**src/rtl/if_id_reg_pkg.sv**
```systemverilog
// Shared fetch/decode constants, exception codes and fetch exception classifier for if_id_reg.
package if_id_reg_pkg;

    localparam logic [31:0] RESET_PC_DEF  = 32'h0000_3000;
    localparam logic [31:0] NOP_INSTR_DEF = 32'h0000_0000;  // sll $0,$0,0
    localparam logic [31:0] IMEM_BYTES    = 32'd16384;      // also sizes the fetch unit's memory

    typedef enum logic [1:0] {
        EXC_NONE  = 2'b00,
        EXC_ALIGN = 2'b01,
        EXC_RANGE = 2'b10
    } exc_e;

    // Misalignment wins over range; the subtraction wraps so one unsigned compare covers both bounds.
    function automatic exc_e fetch_exc(input logic [31:0] pc4, input logic [31:0] base);
        logic [31:0] pc_f;
        pc_f = pc4 - 32'd4;
        if (pc4[1:0] != 2'b00)
            return EXC_ALIGN;
        else if ((pc_f - base) >= IMEM_BYTES)
            return EXC_RANGE;
        else
            return EXC_NONE;
    endfunction

endpackage

```
**src/rtl/if_id_reg_sat_counter.sv**
```systemverilog
// Saturating up-counter: increments on inc_i, sticks at all-ones.
module sat_counter #(
    parameter int W = 16
) (
    input  logic         clk_i,
    input  logic         rst_ni,
    input  logic         inc_i,
    output logic [W-1:0] cnt_o
);

    logic [W-1:0] cnt_q, cnt_d;

    always_comb begin
        cnt_d = cnt_q;
        if (inc_i && (cnt_q != {W{1'b1}}))
            cnt_d = cnt_q + 1'b1;
    end

    always_ff @(posedge clk_i or negedge rst_ni) begin
        if (!rst_ni) cnt_q <= '0;
        else         cnt_q <= cnt_d;
    end

    assign cnt_o = cnt_q;

endmodule

```
**src/rtl/if_id_reg.sv**
```systemverilog
// IF/ID pipeline register with stall hold, flush bubble and stall/flush event counters.
// Define FETCH_EXC_EN to classify fetch exceptions (misaligned / out-of-range PC) onto exc_D.
module if_id_reg
    import if_id_reg_pkg::*;
#(
    parameter logic [31:0] RESET_PC  = RESET_PC_DEF,
    parameter logic [31:0] NOP_INSTR = NOP_INSTR_DEF,
    parameter int          CNT_W     = 16
) (
    input  logic             Clk,
    input  logic             Reset,
    input  logic             stock,
    input  logic             flush,
    input  logic [31:0]      PC4_F,
    input  logic [31:0]      Instr_F,
    output logic [31:0]      PC4_D,
    output logic [31:0]      PC_D,
    output logic [31:0]      Instr_D,
    output logic             valid_D,
    output logic [CNT_W-1:0] stall_cnt,
    output logic [CNT_W-1:0] flush_cnt,
    output logic [1:0]       exc_D
);

    logic [31:0] instr_q, instr_d;
    logic [31:0] pc4_q, pc4_d;
    logic        valid_q, valid_d;
    logic [1:0]  exc_q, exc_d;
    logic [1:0]  exc_load;

`ifdef FETCH_EXC_EN
    assign exc_load = fetch_exc(PC4_F, RESET_PC);
`else
    assign exc_load = EXC_NONE;
`endif

    always_comb begin
        instr_d = instr_q;
        pc4_d   = pc4_q;
        valid_d = valid_q;
        exc_d   = exc_q;
        if (flush) begin
            // PC still advances on a bubble so the squashed slot stays traceable
            instr_d = NOP_INSTR;
            pc4_d   = PC4_F;
            valid_d = 1'b0;
            exc_d   = EXC_NONE;
        end else if (!stock) begin
            // a faulting fetch still presents as valid so decode can trap on exc_D
            instr_d = (exc_load != EXC_NONE) ? NOP_INSTR : Instr_F;
            pc4_d   = PC4_F;
            valid_d = 1'b1;
            exc_d   = exc_load;
        end
    end

    always_ff @(posedge Clk or negedge Reset) begin
        if (!Reset) begin
            instr_q <= NOP_INSTR;
            pc4_q   <= RESET_PC + 32'd4;
            valid_q <= 1'b0;
            exc_q   <= EXC_NONE;
        end else begin
            instr_q <= instr_d;
            pc4_q   <= pc4_d;
            valid_q <= valid_d;
            exc_q   <= exc_d;
        end
    end

    sat_counter #(.W(CNT_W)) u_stall_cnt (
        .clk_i  (Clk),
        .rst_ni (Reset),
        .inc_i  (stock),
        .cnt_o  (stall_cnt)
    );

    sat_counter #(.W(CNT_W)) u_flush_cnt (
        .clk_i  (Clk),
        .rst_ni (Reset),
        .inc_i  (flush),
        .cnt_o  (flush_cnt)
    );

    assign Instr_D = instr_q;
    assign PC4_D   = pc4_q;
    assign PC_D    = pc4_q - 32'd4;
    assign valid_D = valid_q;
    assign exc_D   = exc_q;

endmodule
```
**config.mk**
```make
export PLATFORM = ihp-sg13g2
export DESIGN_NAME = if_id_reg
export DESIGN_NICKNAME = d
export VERILOG_FILES = /design/src/rtl/if_id_reg_pkg.sv /design/src/rtl/if_id_reg_sat_counter.sv /design/src/rtl/if_id_reg.sv
export SDC_FILE = /design/constraint.sdc
export NUM_CORES = 1
export LEC_CHECK = 0
export BUFFER_PORTS_ARGS = -buffer_cell sg13g2_buf_1
export CORE_ASPECT_RATIO = 1.75
export CORE_MARGIN = 30
export CORE_UTILIZATION = 40
export DETAILED_ROUTE_END_ITERATION = 10
export GPL_TIMING_DRIVEN = 0
export PLACE_DENSITY = 0.76
export SYNTH_ARGS = -nofsm -noshare
export SYNTH_HDL_FRONTEND = slang
export SYNTH_SLANG_ARGS = --single-unit
```
**constraint.sdc**
```tcl
create_clock -name Clk -period 1.3 [get_ports Clk]
set_input_delay 0.065 -clock Clk [delete_from_list [all_inputs] [get_ports Clk]]
set_output_delay 0.065 -clock Clk [all_outputs]
set_load 0.01 [all_outputs]
```
Yosys cells after proc, flatten, opt, wreduce, memory -nomap -nowiden
Cells that the tools add are included.
{ "totals": {"inputBits": 68, "out_inout_bits": 131, "ff_bits": 99, "wordCells": 22} }
{ "op_classes": {"n_addsub": 3, "n_reduce_logical": 2, "mux": 8, "eq_ne": 3} }
{ "ops": {"columns": ["op", "count"], "rows": [
  ["$mux W32", 4],
  ["$add A16 B1 Y16 const B", 2],
  ["$ne A16 B16 Y1 const B", 2],
  ["$sub A32 B3 Y32 const B", 1],
  ["$mux W2", 2],
  ["$logic_and A1 B1 Y1", 2],
  ["$mux W1", 2],
  ["$ne A2 B1 Y1 const B", 1]
]} }

Longest topological paths before layout
Gate-level depths: netlist of run 1.
{ "depth": {"word_depth": 2, "ltp_mapped": 6, "mapped_depth_nobuf": 4} }

Hierarchy
A second synthesis of run 1 with hierarchy kept.
{ "hier_totals": {"cells_unflattened": 451, "hier_area_um2": 8369.8} }
{ "by_module_without_submodules": {"columns": ["module", "area_per_inst_um2", "instances", "cells_each"], "rows": [
  ["if_id_reg", 5728.1, 1, 315],
  ["sat_counter", 1320.8, 2, 68]
]} }

Worst setup path after synthesis of run 1
Ideal clock, no wire load.
{ "synth_timing": {"path_type": "register -> register", "start": "register u_stall_cnt.cnt_q[7] (netlist: u_stall_cnt.cnt_o[7])", "end": "register u_stall_cnt.cnt_q[14] (netlist: u_stall_cnt.cnt_o[14])", "arrival_time_ns": 0.967, "setup_slack_ns": 0.211, "synth_period_minus_slack_ns": 1.089, "setup_time_ns": 0.122, "n_path_buf": 1, "required_time_ns": 1.178, "stages_incl_launch_ff": 6, "cell_sequence": "dfrbpq_1 -> nand4_1 -> or4_1 -> buf_2 -> nor3_1 -> mux2_1"} }
{ "synth_between": {"elab_chain_cells": 2, "elab_cells_between_ends": 3, "cone_classes": "add/sub (1); eq/ne (1); reduce/logical (1)"} }
{ "synth_rtl": {"columns": ["item", "line", "source"], "rows": [
  ["start: declaration", "if_id_reg_sat_counter.sv:11", "logic [W-1:0] cnt_q, cnt_d;"],
  ["start signal: assignment", "if_id_reg_sat_counter.sv:21", "else cnt_q <= cnt_d;"],
  ["branches (longest 2 deep; another with $add A16 B1 Y16)", null, null]
]} }
Several ways; the timed one is not identified.
A chain may end at the register's enable or synchronous reset.

Worst setup path in the final report of run 1
{ "layout_timing": {"start": "register pc4_q[10] (netlist: PC4_D[10])", "end": "output PC_D[27]"} }
{ "layout_between": {"elab_chain_cells": 1} }
{ "layout_rtl": {"columns": ["item", "line", "source"], "rows": [
  ["start: declaration", "if_id_reg.sv:26", "logic [31:0] pc4_q, pc4_d;"],
  ["start signal: assignment", "if_id_reg.sv:60", "pc4_q <= RESET_PC + 32'd4;"],
  ["start signal: assignment", "if_id_reg.sv:65", "pc4_q <= pc4_d;"],
  ["$sub A32 B3 Y32", "if_id_reg.sv:87", "assign PC_D = pc4_q - 32'd4;"],
  ["end: declaration", "if_id_reg.sv:17", "output logic [31:0] PC_D,"]
]} }
Every way passes these cells.

==> results of run 1 <==
worst register-to-register path: stages (launching register included):
cell	delay [ns]
dfrbpq_1	0.22
nand4_1	0.19
or4_1	0.26
buf_2	0.11
nor3_1	0.11
mux2_1	0.18
timing repair:
| item | in CTS | in global routing |
|---|---|---|
| setup buffers | 26 | 16 |
| setup endpoints to repair | 23 | 24 |
| gates resized for setup | 81 | 16 |
| pin swaps | 19 | 20 |
| hold buffers | 64 | 0 |
| endpoints found under the hold margin | 64 | 0 |
| cloned | 0 | 0 |
cell usage in the layout (no fill, tap or decap), drive strengths merged, types with 3 or more instances in the layout:
cell	count
nor2	20
inv	32
a21oi	48
dfrbpq	97
nand4	7
or4	4
buf	314
xnor2	13
o21ai	8
or2	10
nor4	15
and2	6
nand2b	8
a21o	3
nor3	20
xor2	27
nand3	10
dlygate4sd3	64
nand2	81
mux2	33
sequential cells by signal, summed over array words and instances, names as in the netlist:
name and count:
Instr_D 32, PC4_D 32, u_flush_cnt.cnt_o 16, u_stall_cnt.cnt_o 16, valid_D 1
logic make-up (layout without fill, tap and decap cells):
logic type                after synthesis  in the layout  synth area share (%)
other                                   1              2                0.0858
muxes                                  33             33                  7.08
xor gates and xnor gates               40             40                  6.87
AOI/OAI and AO/OA                      59             59                  6.46
DFF                                    97             97                  56.2
and+or+nand+nor                       186            186                  19.2
buffers and inverters                  45            410                  4.12
path summary, 6_finish.rpt:
kind / from / endpoint / slack, ns / cells after the start
setup reg to reg: u_stall_cnt.cnt_o[7] / u_stall_cnt.cnt_o[14] / 0.13 / 5
min in group asynchronous: Reset / PC4_D[30] / 0.21 / 2
hold reg to reg: valid_D / valid_D / 0.29 / 2
setup / recovery: PC4_D[10] / PC_D[27] / -0.28 / 8
max in group asynchronous: Reset / PC4_D[15] / 0.54 / 4
hold / removal: stock / Instr_D[19] / 0.07 / 4
power by group:
part	switching [mW]	internal [mW]	total (mW)
logic	0.672	0.541	1.21
clock network	0.964	1.88	2.84
registers	0.246	4.46	4.71
total	1.88	6.88	8.76
synth_stat cells:
library cell / instances
buf_2: 7
nand2b_2: 1
dfrbpq_1: 97
nor2b_2: 1
nor4_1: 12
buf_8: 2
or2_2: 1
a21o_1: 3
xnor2_1: 13
a21oi_1: 48
tielo: 1
buf_1: 18
buf_4: 1
nor3_1: 20
or4_1: 4
nand4_1: 7
mux2_1: 33
or3_1: 2
and4_2: 1
nor2b_1: 1
or2_1: 9
nand3_1: 10
o21ai_1: 8
inv_1: 17
nor2_1: 20
nand2b_1: 7
and2_1: 6
nor4_2: 3
nand2_1: 81
xor2_1: 27
metal layers:
metal	vias up	GRT usage, %	part of all wire [%]
Metal5	-	0	0.049
Metal4	6	0.358	6.9
Metal3	291	14.4	46
Metal2	2481	22.4	47
Metal1	2350	-	-
per-stage QoR:
step	setup TNS [ns]	util [%]	area, um^2	power [mW]	hold WS (ns)
global route	-7.08	61.6	12700	9.07	0.0916
CTS	-2.00	60.7	12600	8.73	0.0732
global placement	-120.52	47.8	9880	5.66	0.201
floorplan	0	-	8460	5.14	0.137
detailed placement	-2.27	49.0	10100	5.71	0.202
finish	-4.98	61.6	12700	8.76	0.0746
cell type report:
type / instances / share of cell area (%)
plain buffers: 27 / 2.12
repair buffers: 334 / 25.0
clock buffers: 17 / 5.88
tie cells: 2 / 0.114
inverters: 17 / 0.726
clock inverters: 15 / 0.641
multi-input cells: 318 / 27.9
flip-flops and latches: 97 / 37.6
==> results by group, run 1 <==
Placement
  • Setup WS pre-CTS: -0.142 ns
  • Port bufs: slightly below 200
  • DP HPWL: around 20000 um
  • Final GP Congestion: 0.627
  • Placed insts: between 600 and 700

Critical path
  • Setup CP Type: reg2out
  • Top cell family by delay on the critical path: buffers and inverters
  • Worst Path Max Fanout: 7
  • WP buf/inv: 4
  • WP data arrival: between 1.5 and 2 ns
  • Crit path launch type: register
  • Crit-path max cell delay: 0.19 ns
  • CP Cell Sequence: nor3_2 -> buf_2 -> nand4_1 -> buf_4 -> buf_4 -> nor4_2 -> xor2_1 -> buf_2
  • CP required: 1.24 ns
  • Slowest stage cell, crit path: dfrbpq_2
  • CP endpoint kind: output pin

Layout
  • Multi-input combinational cell area: 0.00356 mm^2
  • Seq. cell area: 0.00479 mm^2
  • Post-route insts no fill: 827
  • FILL cells: just under 1000
  • Area Overhead vs Synth: 50.7%
  • Fraction of layout cells with a size suffix above 1: 14.5%
  • Number of diodes: 0
  • Final nets: between 800 and 900

Power and ir drop
  • Power Density: approximately 690 mW/mm^2
  • Worst VDD drop: 8.62 mV
  • Leakage: 604 nW

Yosys
  • Synth Area per Inst: between 15 and 20 um^2
  • Unique masters post-synth: 30
  • Synthesized area: approximately 0.0085 mm^2
  • Cell taking the most area after synthesis: dfrbpq_1
  • Synth warn: 1
  • Post-synthesis register bit count: 97
  • Seq/Total Area, Yosys: between 50% and 60%
  • Mapped Cells: between 400 and 500
  • Synth top area cells: dfrbpq_1 56%, mux2_1 7.1%, nand2_1 7.0%
  • Area share of the largest cell type after synthesis: roughly 56%

Routing
  • WL per Instance: between 30 and 40 um
  • Routed wl Metal4: 2110 um
  • Initial DRC Count: 344
  • Antenna Violating Nets Remaining: 0
  • Vias: 5128
  • Routed Metal3 length: between 10000 and 15000 um
  • Routed WL: 30600 um
  • Via-to-Cell Ratio: between 6 and 7
  • Initial DRT Pass Iterations: 4
  • Metal2 WL: between 10000 and 15000 um
  • Drc violations: 0

STA
  • Slew @ Worst Pin: between 0.2 and 0.3 ns
  • Fin crit share: 122%
  • Worst setup margin: -0.282 ns
  • Clk_skew: approximately 0.0038 ns
  • Max Freq: between 600 and 700 MHz
  • RSZ-0062 raised after global routing: true
  • Final Hold Fails: 0
  • # setup viols final: 24
  • Slew Viols, Final: 0
  • Max-fanout violation count: 1
  • Worst slew margin: roughly nine tenths
  • Post-route minimum period: ~1.6 ns

Global route
  • First-pass GRT wire length: 41900 um
  • Vias in the first global route: between 4000 and 5000
  • Largest net degree at the start of global routing: 17
  • Grt ovf: 0
  • Initial antenna violation count: 0
  • All-layer global routing usage: a little under a tenth

Floorplanning
  • # rows: 50
  • Die Span Y: 252 um
  • Die W: 170 um
  • Full die area: ~0.043 mm^2
  • Ports: about 200
  • Core ar.: roughly 0.021 mm^2
  • Initial core utilization: 40.9%
  • N_taps: 0

Job
  • Max-Cap Viols: 0

Clocking
  • CTS tree: done
  • Clock sinks: between 90 and 100
  • Clk buf depth: 2
  • Worst skew pair latency: ~0.30 ns
  • Clk root buf: buf_8
  • CTS H-Tree Depth: 4
  • Num CTS Buffers: 17
  • Clock slew at reported path FFs: 0.03 ns

Outcome
  • Failing checks: fanout limit, setup timing
  • Status: finished with violations

Hold path
  • Hold crit path type: in2reg
Note: power is estimated with default switching activity, not from simulation.
==> run 2: changes to the inputs <==
--- a/config.mk
+++ b/config.mk
@@ -12,6 +12,7 @@
 export DETAILED_ROUTE_END_ITERATION = 10
 export GPL_TIMING_DRIVEN = 0
 export PLACE_DENSITY = 0.76
+export SETUP_SLACK_MARGIN = 0.05
 export SYNTH_ARGS = -nofsm -noshare
 export SYNTH_HDL_FRONTEND = slang
 export SYNTH_SLANG_ARGS = --single-unit
==> run 2 against run 1 <==
Effect of this change:
- the flow still finishes with violations (fanout limit, setup timing)
- critical endpoint is now PC_D[24]
- final cell count fell by 0.97%
- first-iteration DRC count fell by 10%
- maximum frequency rose by 3.1%
- worst hold slack got worse by 0.0027 ns
- largest cell class unchanged
- largest power group unchanged
- clock-buffer cell count did not move
- sequential power barely moved
- die area did not move
==> results by group, run 2 (synthesis gave the netlist of run 1 again) <==
STA
  • Post-route minimum period: 1.53 ns (was 1.58 ns)
  • Worst slew margin: 89.0% (was 88.4%)
  • Slew @ Worst Pin: 0.276 ns (was 0.292 ns)
  • Max-fanout violation count: 1 (unchanged)
  • RSZ-0062 raised after global routing: true (unchanged)
  • Fin crit share: 118% (was 122%)
  • Clk_skew: 0.00435 ns (was 0.00377 ns)
  • # setup viols final: 22 (was 24)
  • Worst setup margin: -0.234 ns (was -0.282 ns)
  • Final Hold Fails: 0 (unchanged)
  • Max Freq: 652 MHz (was 632 MHz)
  • Slew Viols, Final: 0 (unchanged)

Layout
  • Seq. cell area: 0.00479 mm^2 (about the same)
  • Commonest non-fill, non-tap cells in the layout: 244 x buf_1, 79 x nand2_1, 77 x dfrbpq_1 (was 250 x buf_1, 79 x nand2_1, 76 x dfrbpq_1)
  • Fraction of layout cells with a size suffix above 1: 14.3% (was 14.5%)
  • Most common cell after layout, fill and taps aside: buf_1 (unchanged)
  • FILL cells: 979 (was 987)
  • Post-route insts no fill: 819 (was 827)
  • Multi-input combinational cell area: 0.00356 mm^2 (unchanged)
  • Area Overhead vs Synth: 49.6% (was 50.7%)
  • Number of diodes: 0 (unchanged)
  • Final nets: 874 (was 882)

Floorplanning
  • Ports: 199 (unchanged)
  • Die W: 170 um (unchanged)
  • # rows: 50 (unchanged)
  • Core ar.: 0.0207 mm^2 (unchanged)
  • Die Span Y: 252 um (unchanged)
  • Full die area: 0.0429 mm^2 (unchanged)
  • N_taps: 0 (unchanged)
  • Initial core utilization: 40.9% (unchanged)

Critical path
  • FF-to-FF setup slack: 0.14 ns (was 0.13 ns)
  • WP data arrival: 1.47 ns (was 1.52 ns)
  • RR Endpoint: u_stall_cnt.cnt_o[14] (unchanged)
  • Worst Path Max Fanout: 7 (unchanged)
  • CP endpoint kind: output pin (unchanged)
  • CP startpoint: PC4_D[12] (was PC4_D[10])
  • Crit path launch type: register (unchanged)
  • CP endpoint: PC_D[24] (was PC_D[27])
  • Setup CP Type: reg2out (unchanged)
  • CP required: 1.24 ns (about the same)
  • Reg-to-Reg Start: u_stall_cnt.cnt_o[7] (unchanged)
  • R2R depth: 5 (unchanged)

Routing
  • WL per Instance: 36.1 um (was 37.0 um)
  • Via-to-Cell Ratio: 6.20 (about the same)
  • Vias: 5075 (was 5128)
  • Drc violations: 0 (unchanged)
  • Routed WL: 29600 um (was 30600 um)
  • Initial DRC Count: 308 (was 344)
  • Initial DRT Pass Iterations: 4 (unchanged)
  • Antenna Violating Nets Remaining: 0 (unchanged)

Clocking
  • CTS H-Tree Depth: 4 (unchanged)
  • Clock slew at reported path FFs: 0.03 ns (about the same)
  • Num CTS Buffers: 17 (unchanged)
  • Worst skew pair latency: 0.30 ns (about the same)
  • CTS tree: done (unchanged)
  • Clock sinks: 97 (unchanged)
  • Clk root buf: buf_8 (unchanged)
  • Clk buf depth: 2 (unchanged)

Global route
  • First-pass GRT wire length: 41600 um (was 41900 um)
  • Vias in the first global route: 4921 (was 4985)
  • Largest net degree at the start of global routing: 17 (unchanged)
  • Initial antenna violation count: 0 (unchanged)
  • Grt ovf: 0 (unchanged)
  • All-layer global routing usage: 9.01% (was 9.09%)

Power and ir drop
  • Leakage: 612 nW (was 604 nW)
  • Power Density: 690 mW/mm^2 (was 688 mW/mm^2)
  • Worst VDD drop: 9.03 mV (was 8.62 mV)
  • Tot Pwr: 8.73 mW (was 8.76 mW)

Outcome
  • Status: finished with violations (unchanged)
  • Failing checks: fanout limit, setup timing (unchanged)

Hold path
  • Min-Delay Path Depth: 4 (unchanged)
  • Hold crit path type: in2reg (unchanged)

Placement
  • Final GP Congestion: 0.627 (unchanged)
  • Placed insts: 691 (unchanged)
  • DP HPWL: 20400 um (unchanged)
  • Setup WS pre-CTS: -0.142 ns (unchanged)
  • Port bufs: 195 (unchanged)

Job
  • Max-Cap Viols: 0 (unchanged)
## run 2: changes by cell type in the layout (fill, tap and decap cells not counted)
cell,before,now
dfrbpq_1,76,77
buf_1,250,244
buf_8,9,7
dfrbpq_2,21,20
## run 2: how the worst min path moves through the flow
stage / from / endpoint / slack, ns
3_3_place_gp: PC4_F[2] / PC4_D[2] / 0.20
5_1_grt: stock / Instr_D[20] / 0.09
2_1_floorplan: PC4_F[12] / PC4_D[12] / 0.14
4_1_cts: stock / Instr_D[20] / 0.07
3_5_place_dp: PC4_F[2] / PC4_D[2] / 0.20
6_report: stock / Instr_D[19] / 0.07
## run 2: repair_timing
action	CTS	global route
setup buffers	26	9
endpoints found under the hold margin	64	0
setup endpoints to repair	24	29
resized for setup	84	9
hold buffers	64	0
pin swaps	19	19
## run 2: layout make-up
type | count | area share [%]
clock inverter | 15 | 0.645
tie | 2 | 0.115
multi-input combinational | 318 | 28.1
timing repair buffer | 326 | 24.5
clock buffer | 17 | 5.92
inverter | 17 | 0.731
sequential | 97 | 37.9
buffer | 27 | 2.14
## run 2: per-layer routing
layer / track usage (%) / vias up / routed length, um / part of all wire (%)
Metal5: 0 / - / 2 / 0.0068
Metal4: 0.327 / 2 / 2030 / 6.9
Metal3: 14.1 / 268 / 13600 / 46
Metal2: 22.4 / 2465 / 13900 / 47
Metal1: - / 2340 / - / -
## run 2: critical path, stage by stage, from the launching register on
cell      delay [ns]
dfrbpq_1        0.25
nor2b_1         0.16
nand4_1         0.18
buf_4           0.16
buf_2           0.09
nor3_2          0.08
xor2_1          0.14
buf_2           0.12
## run 2: through the flow
| stage | util [%] | cell area (um^2) | hold WS, ns | setup TNS (ns) |
|---|---|---|---|---|
| floorplan | - | 8460 | 0.137 | 0 |
| finish | 61.2 | 12700 | 0.0719 | -3.55 |
| global route | 61.2 | 12700 | 0.0950 | -5.28 |
| detailed placement | 49.0 | 10100 | 0.202 | -2.27 |
| CTS | 60.8 | 12600 | 0.0732 | -2.01 |
| global placement | 47.8 | 9880 | 0.201 | -120.52 |
## run 2: where the power goes
group	switching, mW	internal (mW)	total, mW
Combinational	0.663	0.542	1.21
Sequential	0.245	4.46	4.71
Clock	0.945	1.88	2.82
==> run 3: changes to the inputs <==
--- a/config.mk
+++ b/config.mk
@@ -8,10 +8,10 @@
 export BUFFER_PORTS_ARGS = -buffer_cell sg13g2_buf_1
 export CORE_ASPECT_RATIO = 1.75
 export CORE_MARGIN = 30
-export CORE_UTILIZATION = 40
+export CORE_UTILIZATION = 25
 export DETAILED_ROUTE_END_ITERATION = 10
 export GPL_TIMING_DRIVEN = 0
-export PLACE_DENSITY = 0.76
+export PLACE_DENSITY = 0.55
 export SETUP_SLACK_MARGIN = 0.05
 export SYNTH_ARGS = -nofsm -noshare
 export SYNTH_HDL_FRONTEND = slang
==> run 3 against run 2 <==
Effect of this change:
- largest power group unchanged
- largest cell class unchanged
- setup slack gained 0.10 ns
- the flow still finishes with violations (fanout limit, setup timing)
- clock-buffer cell count is the same
- power shrank 0.16%
- maximum frequency grew 7.0%
==> results by group, run 3 (synthesis gave the netlist of run 1 again) <==
STA
  • Post-route minimum period: 1.43 ns (was 1.53 ns)
  • Final Hold Fails: 0 (unchanged)
  • Worst setup margin: -0.134 ns (was -0.234 ns)
  • Max-fanout violation count: 1 (unchanged)
  • RSZ-0062 raised after global routing: true (unchanged)
  • Max Freq: 697 MHz (was 652 MHz)
  • # setup viols final: 20 (was 22)
  • Slew Viols, Final: 0 (unchanged)
  • Slew @ Worst Pin: 0.291 ns (was 0.276 ns)
  • Final worst hold slack: 0.103 ns (was 0.0719 ns)
  • Clk_skew: 0.00245 ns (was 0.00435 ns)
  • Setup TNS: -1.39 ns (was -3.55 ns)
  • Fin crit share: 110% (was 118%)
  • Worst slew margin: 88.4% (was 89.0%)

Layout
  • Number of diodes: 0 (unchanged)
  • Most common cell after layout, fill and taps aside: buf_1 (unchanged)
  • Final instance area: 0.0127 mm^2 (about the same)
  • Final nets: 882 (was 874)
  • FILL cells: 2103 (was 979)
  • Post-route insts no fill: 827 (was 819)
  • Fraction of layout cells with a size suffix above 1: 14.0% (was 14.3%)
  • Commonest non-fill, non-tap cells in the layout: 249 x buf_1, 81 x nand2_1, 78 x dfrbpq_1 (was 244 x buf_1, 79 x nand2_1, 77 x dfrbpq_1)
  • Area Overhead vs Synth: 50.3% (was 49.6%)

Critical path
  • Setup CP Type: reg2out (unchanged)
  • Crit path launch type: register (unchanged)
  • Worst Path Max Fanout: 8 (was 7)
  • CP endpoint kind: output pin (unchanged)
  • WP data arrival: 1.37 ns (was 1.47 ns)
  • CP Cell Sequence: nor2b_2 -> nand4_1 -> buf_4 -> buf_8 -> buf_16 -> nor3_2 -> xor2_1 -> buf_2 (was nor2b_1 -> nand4_1 -> buf_4 -> buf_2 -> nor3_2 -> xor2_1 -> buf_2)
  • CP required: 1.24 ns (about the same)
  • Slowest stage cell, crit path: dfrbpq_2 (was dfrbpq_1)
  • Crit-path max cell delay: 0.18 ns (was 0.25 ns)

Routing
  • Antenna Violating Nets Remaining: 0 (unchanged)
  • Drc violations: 0 (unchanged)
  • Initial DRT Pass Iterations: 4 (unchanged)
  • Via-to-Cell Ratio: 5.48 (was 6.20)
  • WL per Instance: 33.8 um (was 36.1 um)
  • Initial DRC Count: 162 (was 308)
  • Vias: 4535 (was 5075)
  • Routed WL: 28000 um (was 29600 um)

Clocking
  • CTS tree: done (unchanged)
  • Clk root buf: buf_8 (unchanged)
  • Clk buf depth: 2 (unchanged)
  • Worst skew pair latency: 0.30 ns (about the same)
  • Num CTS Buffers: 17 (unchanged)
  • Clock slew at reported path FFs: 0.03 ns (about the same)
  • Clock sinks: 97 (unchanged)
  • CTS H-Tree Depth: 4 (unchanged)

Floorplanning
  • Die Span Y: 303 um (was 252 um)
  • # rows: 64 (was 50)
  • Core ar.: 0.0336 mm^2 (was 0.0207 mm^2)
  • Die W: 199 um (was 170 um)
  • N_taps: 0 (unchanged)
  • Ports: 199 (unchanged)
  • Initial core utilization: 25.2% (was 40.9%)
  • Full die area: 0.0604 mm^2 (was 0.0429 mm^2)

Placement
  • Final GP Congestion: 0.574 (was 0.627)
  • DP HPWL: 21800 um (was 20400 um)
  • Port bufs: 195 (unchanged)
  • Area post-placement: 0.0101 mm^2 (unchanged)
  • Placed insts: 691 (unchanged)

Power and ir drop
  • Tot Pwr: 8.72 mW (was 8.73 mW)
  • Seq pwr share: 53.8% (was 53.9%)
  • Sw frac: 21.0% (was 21.2%)
  • Worst VDD drop: 12.0 mV (was 9.03 mV)
  • Leakage: 1390 nW (was 612 nW)
  • Power Density: 686 mW/mm^2 (was 690 mW/mm^2)
  • Clock power share: 32.9% (was 32.3%)
  • P_sw: 1.83 mW (was 1.85 mW)
  • Internal Power: 6.89 mW (was 6.88 mW)
  • Logic gate share of total power: 13.3% (was 13.8%)

Job
  • Max-Cap Viols: 0 (unchanged)

Global route
  • Grt ovf: 0 (unchanged)
  • All-layer global routing usage: 6.14% (was 9.01%)
  • First-pass GRT wire length: 39700 um (was 41600 um)
  • Vias in the first global route: 4760 (was 4921)
  • Initial antenna violation count: 0 (unchanged)
  • Largest net degree at the start of global routing: 17 (unchanged)

Outcome
  • Status: finished with violations (unchanged)
  • Failing checks: fanout limit, setup timing (unchanged)

Hold path
  • Hold crit path type: in2reg (unchanged)
==> run 3: changes by cell type in the layout (fill, tap and decap cells not counted), sizes merged <==
cell	previous run	this run
buf	306	313
dlygate4sd3	64	65
==> run 3: path summary, 6_finish.rpt <==
kind | start | end | slack, ns | depth (start not counted)
min in group asynchronous | Reset | PC4_D[31] | 0.23 | 2
min | stock | Instr_D[22] | 0.10 | 4
min reg2reg | u_stall_cnt.cnt_o[12] | u_stall_cnt.cnt_o[12] | 0.29 | 1
max | PC4_D[2] | PC_D[16] | -0.13 | 8
max in group asynchronous | Reset | PC4_D[16] | 0.25 | 5
max reg2reg | u_flush_cnt.cnt_o[11] | u_flush_cnt.cnt_o[0] | 0.15 | 5
==> run 3: worst max-delay path, delay by kind of cell, from the launching register on <==
| family | cells | cell delay [ns] |
|---|---|---|
| buffers and inverters | 4 | 0.39 |
| and+or+nand+nor | 3 | 0.35 |
| DFF | 1 | 0.18 |
| xor gates and xnor gates | 1 | 0.15 |
==> run 3: what timing repair did <==
item                                   4_1_cts  5_1_grt
setup buffers                               25       15
cloned                                       0        0
endpoints found under the hold margin       64        0
pin swaps                                   16       13
resized for setup                           83        5
setup endpoints to repair                   41       51
hold buffers                                65        0
==> run 3: metal layers <==
| layer | GRT usage, % | wire [um] |
|---|---|---|
| Metal3 | 9.32 | 12100 |
| Metal5 | 0 | 0 |
| Metal2 | 15.8 | 15600 |
| Metal4 | 0.0575 | 343 |
==> run 3: cell type report <==
class / count / area [um^2] / share of cell area, %
plain buffers: 27 / 270 / 2.13
clock buffers: 17 / 749 / 5.90
clock inverters: 15 / 81.6 / 0.642
inverters: 17 / 94.3 / 0.742
multi-input cells: 318 / 3550 / 27.9
flip-flops and latches: 97 / 4790 / 37.7
tie cells: 2 / 14.5 / 0.114
repair buffers: 334 / 3170 / 24.9
==> run 3: power groups by stage <==
stage | logic (mW) | clock network (mW) | registers, mW
CTS | 1.17 | 2.95 | 4.69
global route | 1.30 | 3.05 | 4.72
detailed placement | 0.975 | 0 | 4.72
floorplan | 0.404 | 0 | 4.74
finish | 1.16 | 2.87 | 4.69
global placement | 0.934 | 0 | 4.75
==> run 3: per-stage QoR <==
stage / utilization [%] / worst slack [ns]
6_report: 37.9 / -0.134
5_1_grt: 37.9 / -0.246
4_1_cts: 37.5 / -0.115
3_5_place_dp: 30.2 / -0.335
3_3_place_gp: 29.4 / -1.56
2_1_floorplan: - / 0.211
